**src/rtl/bcd_operand_entry_if.sv**
```systemverilog
// Write port toward operand storage: one-cycle strobe, address = operand index.
interface bcd_operand_entry_if #(
    parameter int AW = 1,
    parameter int DW = 16
);
    logic          wr_en;
    logic [AW-1:0] wr_addr;
    logic [DW-1:0] wr_data;

    modport master (output wr_en, output wr_addr, output wr_data);
    modport slave  (input  wr_en, input  wr_addr, input  wr_data);
endinterface

```
**src/rtl/bcd_operand_entry.sv**
```systemverilog
// Push-button operand entry: debounced buttons edit BCD operands, each edit is
// converted to two's complement and written out on the storage interface.

// Per-button debouncer; press is a one-cycle pulse on an accepted 0->1 change.
module bcd_operand_entry_db #(
    parameter int CYCLES = 4
) (
    input  logic clk,
    input  logic reset,
    input  logic raw,
    output logic press
);
    localparam int CNTW = $clog2(CYCLES);

    logic [CNTW-1:0] cnt;
    logic            lvl;

    // Count consecutive cycles where raw disagrees with the accepted level.
    always_ff @(posedge clk) begin
        if (reset) begin
            cnt   <= '0;
            lvl   <= 1'b0;
            press <= 1'b0;
        end else begin
            press <= 1'b0;
            if (raw == lvl) begin
                cnt <= '0;
            end else if (cnt == CNTW'(CYCLES - 1)) begin
                lvl   <= raw;
                cnt   <= '0;
                press <= raw;
            end else begin
                cnt <= cnt + 1'b1;
            end
        end
    end
endmodule

module bcd_operand_entry #(
    parameter int NUM_DIGITS      = 3,
    parameter int NUM_OPERANDS    = 2,
    parameter int DATA_WIDTH      = 16,
    parameter int DEBOUNCE_CYCLES = 1000000,
    localparam int CW = $clog2(NUM_DIGITS + 1),
    localparam int SW = (NUM_OPERANDS > 1) ? $clog2(NUM_OPERANDS) : 1
) (
    input  logic                    clk,
    input  logic                    reset,
    input  logic                    bt_C,
    input  logic                    bt_U,
    input  logic                    bt_D,
    input  logic                    bt_L,
    input  logic                    bt_R,
    output logic [4*NUM_DIGITS-1:0] digits_out,
    output logic                    sign_out,
    output logic [CW-1:0]           cursor_out,
    output logic [SW-1:0]           operand_sel,
    output logic [DATA_WIDTH-1:0]   value_out,
    output logic                    busy,
    bcd_operand_entry_if.master     wr
);
    localparam longint MAX_MAG = longint'(10 ** NUM_DIGITS) - 1;
    localparam longint MAX_POS = (longint'(1) <<< (DATA_WIDTH - 1)) - 1;

    generate
        if (MAX_MAG > MAX_POS) begin : g_width_err
            $error("DATA_WIDTH too small for NUM_DIGITS");
        end
    endgenerate

    localparam logic [1:0] S_IDLE  = 2'd0;
    localparam logic [1:0] S_CONV  = 2'd1;
    localparam logic [1:0] S_SIGN  = 2'd2;
    localparam logic [1:0] S_WRITE = 2'd3;

    // Button order: 4=C, 3=L, 2=R, 1=U, 0=D.
    logic [4:0] raw, press;
    assign raw = {bt_C, bt_L, bt_R, bt_U, bt_D};

    generate
        for (genvar i = 0; i < 5; i++) begin : g_db
            bcd_operand_entry_db #(.CYCLES(DEBOUNCE_CYCLES)) u_db (
                .clk   (clk),
                .reset (reset),
                .raw   (raw[i]),
                .press (press[i])
            );
        end
    endgenerate

    logic [NUM_OPERANDS-1:0][4*NUM_DIGITS-1:0] bank;
    logic [NUM_OPERANDS-1:0]                   sgn;
    logic [NUM_OPERANDS-1:0][DATA_WIDTH-1:0]   vbank;
    logic [CW-1:0]         cursor, dsel, di;
    logic [SW-1:0]         sel, next_sel, conv_op;
    logic [1:0]            state;
    logic [DATA_WIDTH-1:0] acc, res;
    logic [3:0]            cur_dig, conv_dig;
    logic                  at_sign, idle;
    logic                  do_c, do_l, do_r, do_u, do_d;
    logic [4:0]            act;

    assign idle     = (state == S_IDLE);
    assign act      = press & {5{idle}};
    assign do_c     = act[4];
    assign do_l     = !act[4] && act[3];
    assign do_r     = (act[4:3] == 2'b00) && act[2];
    assign do_u     = (act[4:2] == 3'b000) && act[1];
    assign do_d     = (act[4:1] == 4'b0000) && act[0];

    assign at_sign  = (cursor == CW'(NUM_DIGITS));
    assign dsel     = at_sign ? '0 : cursor;
    assign cur_dig  = bank[sel][4*dsel +: 4];
    assign next_sel = (sel == SW'(NUM_OPERANDS - 1)) ? '0 : sel + 1'b1;
    assign conv_dig = bank[conv_op][4*di +: 4];
    // Negative zero collapses to 0.
    assign res      = (sgn[conv_op] && acc != '0) ? -acc : acc;

    // Cursor / operand select / digit and sign edits, one winner per cycle.
    always_ff @(posedge clk) begin
        if (reset) begin
            bank   <= '0;
            sgn    <= '0;
            cursor <= '0;
            sel    <= '0;
        end else if (do_c) begin
            sel    <= next_sel;
            cursor <= '0;
        end else if (do_l) begin
            cursor <= at_sign ? '0 : cursor + 1'b1;
        end else if (do_r) begin
            cursor <= (cursor == '0) ? CW'(NUM_DIGITS) : cursor - 1'b1;
        end else if (do_u || do_d) begin
            if (at_sign)
                sgn[sel] <= ~sgn[sel];
            else if (do_u)
                bank[sel][4*dsel +: 4] <= (cur_dig == 4'd9) ? 4'd0 : cur_dig + 4'd1;
            else
                bank[sel][4*dsel +: 4] <= (cur_dig == 4'd0) ? 4'd9 : cur_dig - 4'd1;
        end
    end

    // Converter: MSD-first acc*10+digit, sign fix-up, then one write cycle.
    always_ff @(posedge clk) begin
        if (reset) begin
            state      <= S_IDLE;
            acc        <= '0;
            di         <= '0;
            conv_op    <= '0;
            vbank      <= '0;
            wr.wr_addr <= '0;
            wr.wr_data <= '0;
        end else begin
            case (state)
                S_IDLE: if (do_c || do_u || do_d) begin
                    state   <= S_CONV;
                    acc     <= '0;
                    di      <= CW'(NUM_DIGITS - 1);
                    conv_op <= do_c ? next_sel : sel;
                end
                S_CONV: begin
                    acc <= acc * DATA_WIDTH'(10) + DATA_WIDTH'(conv_dig);
                    if (di == '0) state <= S_SIGN;
                    else          di    <= di - 1'b1;
                end
                S_SIGN: begin
                    wr.wr_data     <= res;
                    wr.wr_addr     <= conv_op;
                    vbank[conv_op] <= res;
                    state          <= S_WRITE;
                end
                default: state <= S_IDLE;
            endcase
        end
    end

    assign wr.wr_en    = (state == S_WRITE);
    assign busy        = !idle;
    assign digits_out  = bank[sel];
    assign sign_out    = sgn[sel];
    assign cursor_out  = cursor;
    assign operand_sel = sel;
    assign value_out   = vbank[sel];
endmodule
```
**src/flat_wrapper.sv**
```systemverilog
// flat-port wrapper written by rule: the top's interface ports become plain ports
module bcd_operand_entry_flat 
#(
    parameter int NUM_DIGITS      = 3,
    parameter int NUM_OPERANDS    = 2,
    parameter int DATA_WIDTH      = 16,
    parameter int DEBOUNCE_CYCLES = 1000000,
    localparam int CW = $clog2(NUM_DIGITS + 1),
    localparam int SW = (NUM_OPERANDS > 1) ? $clog2(NUM_OPERANDS) : 1
)
  (clk, reset, bt_C, bt_U, bt_D, bt_L, bt_R, digits_out, sign_out, cursor_out, operand_sel, value_out, busy, wr_wr_en, wr_wr_addr, wr_wr_data);
  bcd_operand_entry_if wr_i ();
  input  logic clk;
  input  logic reset;
  input  logic bt_C;
  input  logic bt_U;
  input  logic bt_D;
  input  logic bt_L;
  input  logic bt_R;
  output logic [4*NUM_DIGITS-1:0] digits_out;
  output logic sign_out;
  output logic [CW-1:0] cursor_out;
  output logic [SW-1:0] operand_sel;
  output logic [DATA_WIDTH-1:0] value_out;
  output logic busy;
  output wire logic [$bits(wr_i.wr_en)-1:0] wr_wr_en;
  output wire logic [$bits(wr_i.wr_addr)-1:0] wr_wr_addr;
  output wire logic [$bits(wr_i.wr_data)-1:0] wr_wr_data;
  assign wr_wr_en = wr_i.wr_en;
  assign wr_wr_addr = wr_i.wr_addr;
  assign wr_wr_data = wr_i.wr_data;
  bcd_operand_entry #(.NUM_DIGITS(NUM_DIGITS), .NUM_OPERANDS(NUM_OPERANDS), .DATA_WIDTH(DATA_WIDTH), .DEBOUNCE_CYCLES(DEBOUNCE_CYCLES)) u_core (.clk(clk), .reset(reset), .bt_C(bt_C), .bt_U(bt_U), .bt_D(bt_D), .bt_L(bt_L), .bt_R(bt_R), .digits_out(digits_out), .sign_out(sign_out), .cursor_out(cursor_out), .operand_sel(operand_sel), .value_out(value_out), .busy(busy), .wr(wr_i));
endmodule
```
**config.mk**
```make
export PLATFORM = asap7
export DESIGN_NAME = bcd_operand_entry_flat
export DESIGN_NICKNAME = d
export VERILOG_FILES = /design/src/rtl/bcd_operand_entry_if.sv /design/src/rtl/bcd_operand_entry.sv /design/src/flat_wrapper.sv
export SDC_FILE = /design/constraint.sdc
export NUM_CORES = 1
export LEC_CHECK = 0
export BUFFER_PORTS_ARGS = -buffer_cell BUFx2_ASAP7_75t_R
export CORE_MARGIN = 2.5
export CORE_UTILIZATION = 60
export CORNER = BC
export CTS_CLUSTER_DIAMETER = 50
export CTS_CLUSTER_SIZE = 8
export DETAILED_ROUTE_END_ITERATION = 6
export PLACE_DENSITY = 0.79
export SLEW_MARGIN = 25
export SYNTH_ARGS = -nofsm -noshare
export SYNTH_HDL_FRONTEND = slang
export SYNTH_SLANG_ARGS = --single-unit
```
**constraint.sdc**
```tcl
# times in ps, capacitances in fF
create_clock -name clk -period 405 [get_ports clk]
set_clock_uncertainty 5 [all_clocks]
set_input_delay 20.25 -clock clk [delete_from_list [all_inputs] [get_ports clk]]
set_output_delay 20.25 -clock clk [all_outputs]
set_load 10 [all_outputs]
```
==> impl_results.md <==
* Post-synth net total at approximately 1300
* Outcome: finished, final reports clean
* Dominant synthesized flop cell: DFFHQNx1
* Routed wire per std cell at 1.96 um
* Hold Path Class: in -> reg
* Chip Height at 21.5 um
* Cells after DPL at 1395
* Total CTS buffers at 30
* Sequential-to-total area share from yosys stat at 37.5%
* CTS tree: done
* Lkg Pwr at 118 nW
* Unrepaired setup endpoints after global routing: no
* Max-slew headroom at a little under three fifths
* Drt pass-1 iters at 4
* Synth warn at 1
* Area of the multi-input gates at 92.4 sq um
* Post-CTS Hold Fix Bufs at 26
* Routed Antenna Nets at 0
* Reg clk slew, reported paths at 11 ps
* DIE AREA at 460 sq um
* DRC at 0
* Post-Syn Area at 162 sq um
* CP endpoint kind: register
* Critical Path Source Type: register
* Reg area at 60.9 sq um
* Post-CTS sizing at 0
* Place WS at 37.7 ps
* H-tree depth at 1
* I/O Pins at 58
* Final core occ at ~66%
* Setup ws final at 36.5 ps
* Clock root buffer: BUFx4
* Cell Rows at 60
* Least-Margin Pin Slew at 136 ps
* Max IR drop VDD at around 0.0042 V
* Filler cells at about 1400
* Final Net Count at 1342
* Antenna diode count at 0
* Post-Route Setup TNS at 0 ps
* Total Routed Length at 2850 um
* Routed via count at 10800
* Gp weighted congestion at approximately 0.55
* Dpl hpwl at 2020 um
* Worst skew pair latency at approximately 75 ps
* CP max FO at 5
* Worst-path cell with the longest stage delay: DFFHQNx1
* Cell Chain, Critical Path: OR5x1, OR3x1, OR3x1, OR3x1, OR3x1, OR3x1, OR2x2, OR3x1, OR2x2, XOR2x2, AND2x4
* Fmax at 2710 MHz
* First-pass GRT wire length at 4600 um
* Port Buffers at 57
* Gr usage total at 7.21%
* Max Buffers Root-to-Sink at 3
* DR iter-0 viols at 290
* Starting Density at just over 60%
* Post-CTS setup buffer count at 0
* Number of global-route vias before repair at 9827
* Overflow left after global routing at 0
* Cells after Synth at 1270
* FF+latch count, synth at 209
* Post-synth cell types at 32
* Slowest stage delay, CP at between 40 and 50 ps
* Arrival time of the worst setup path at 426 ps
* Power density over the cells at 8560 nW/um^2
* Hold slack final at about 5.5 ps
* Final Max Tran Viols at 0
* Most frequent CP cell: OR3x1
* Final Setup Violations at 0
* Ys async rst share at 0%
* Crit path time final at 369 ps
* P&R area growth vs syn at 7.03%
* Core Region at ~270 sq um
* Critical path class: reg -> reg
* Syn_area_per_cell at between 0.1 and 0.15 sq um
* Final count of hold timing violations at 0
* Final period utilization at 91.0%
* Vias per cell at 7.41
* Pin count of the biggest net entering global routing at 44
* Fin cells at between 1000 and 1500
* Critical Path RT at 463 ps
* TritonCTS Sinks at approximately 210
* Chip Width at 21.5 um
* Total of max-cap violations at 0
* Share of post-route cells with drive strength above 1 at 32.7%
==> metal layers <==
layer	wire length, um	track usage [%]	vias up
M1	-	-	4414
M2	1170	17.4	5840
M3	1390	14.6	458
M4	228	1.54	68
M5	64	1.20	0
M6	0	0	0
M7	0	0	-
==> cells by family after synthesis <==
family | after synthesis | share of synthesized area [%]
AOI/OAI and AO/OA | 226 | 15.7
adders and majority gates | 5 | 0.494
buffers and inverters | 160 | 5.58
and+or+nand+nor | 587 | 32.5
xor gates and xnor gates | 83 | 8.20
DFF | 209 | 37.5
==> registers in the layout, indices dropped and copies added, names as in the netlist <==
name,cells
u_core.acc,16
u_core.vbank,32
u_core.g_db.u_db.press,5
u_core.wr.wr_data,16
u_core.operand_sel,1
u_core.bank,24
u_core.di,2
u_core.g_db.u_db.lvl,5
u_core.sgn,2
u_core.cursor_out,2
u_core.wr.wr_addr,1
u_core.conv_op,1
u_core.g_db.u_db.cnt,100
u_core.state,2
==> cells in the final DEF (no fill, tap or decap), types with 28 or more instances in the layout <==
cell	Yosys	routed
XNOR2x2	53	53
BUFx8	0	28
AO21x1	58	58
OR3x1	68	68
AND3x1	126	126
NOR2x1	62	62
OA211x2	51	51
OA21x2	32	32
INVx1	89	89
OR2x2	52	52
DFFHQNx1	209	209
AND2x2	73	73
XOR2x2	30	30
BUFx2	71	84
NAND2x1	151	151
==> worst max-delay path, delay by kind of cell, from the launching register on <==
family                    cells  cell delay (ps)
and+or+nand+nor              10              278
xor gates and xnor gates      1               25
DFF                           1               48
==> layout make-up <==
| type | count | area share (%) |
|---|---|---|
| clock buffers | 32 | 3.04 |
| repair buffers | 102 | 4.44 |
| flip-flops and latches | 209 | 35.1 |
| inverters | 89 | 2.24 |
| well taps | 120 | 2.01 |
| multi-input cells | 901 | 53.2 |
| clock inverters | 1 | 0.0587 |
==> cells in the mapped netlist (23+ instances only) <==
cell type  instances  area (sq um)
DFFHQNx1         209          60.9
NAND2x1          151          13.2
AND3x1           126          11.0
INVx1             89          3.89
AND2x2            73          6.39
BUFx2             71          5.18
OR3x1             68          5.95
NOR2x1            62          5.42
AO21x1            58          5.07
XNOR2x2           53          8.50
OR2x2             52          4.55
OA211x2           51          5.95
OA21x2            32          3.27
XOR2x2            30          4.81
AND4x1            26          2.65
AO22x1            25          3.28
AOI21x1           23          2.68
==> report_power, final <==
group	internal, mW	switching (mW)	total (mW)
Sequential	0.791	0.00684	0.798
Clock	0.336	0.267	0.603
Combinational	0.0276	0.0592	0.0868
==> per-stage QoR <==
step	power (mW)	cell area, sq um
after detailed placement	0.904	167
after global routing	1.53	174
after global placement	0.903	167
after floorplan	0.894	162
final	1.49	174
after CTS	1.49	174
==> worst paths after layout <==
check / startpoint / endpoint / slack, ps / depth (start not counted)
worst min-delay path: reset / u_core.acc[14]$_SDFFE_PP0P_ / 6 / 5
worst max-delay path: u_core.g_db[0].u_db.cnt[0]$_SDFF_PP0_ / u_core.g_db[0].u_db.cnt[19]$_SDFF_PP0_ / 36 / 11
worst max register to register: u_core.g_db[0].u_db.cnt[0]$_SDFF_PP0_ / u_core.g_db[0].u_db.cnt[19]$_SDFF_PP0_ / 36 / 11
worst min register to register: u_core.g_db[2].u_db.cnt[4]$_SDFF_PP0_ / u_core.g_db[2].u_db.cnt[4]$_SDFF_PP0_ / 40 / 2
(Power assumes the default switching activity.)
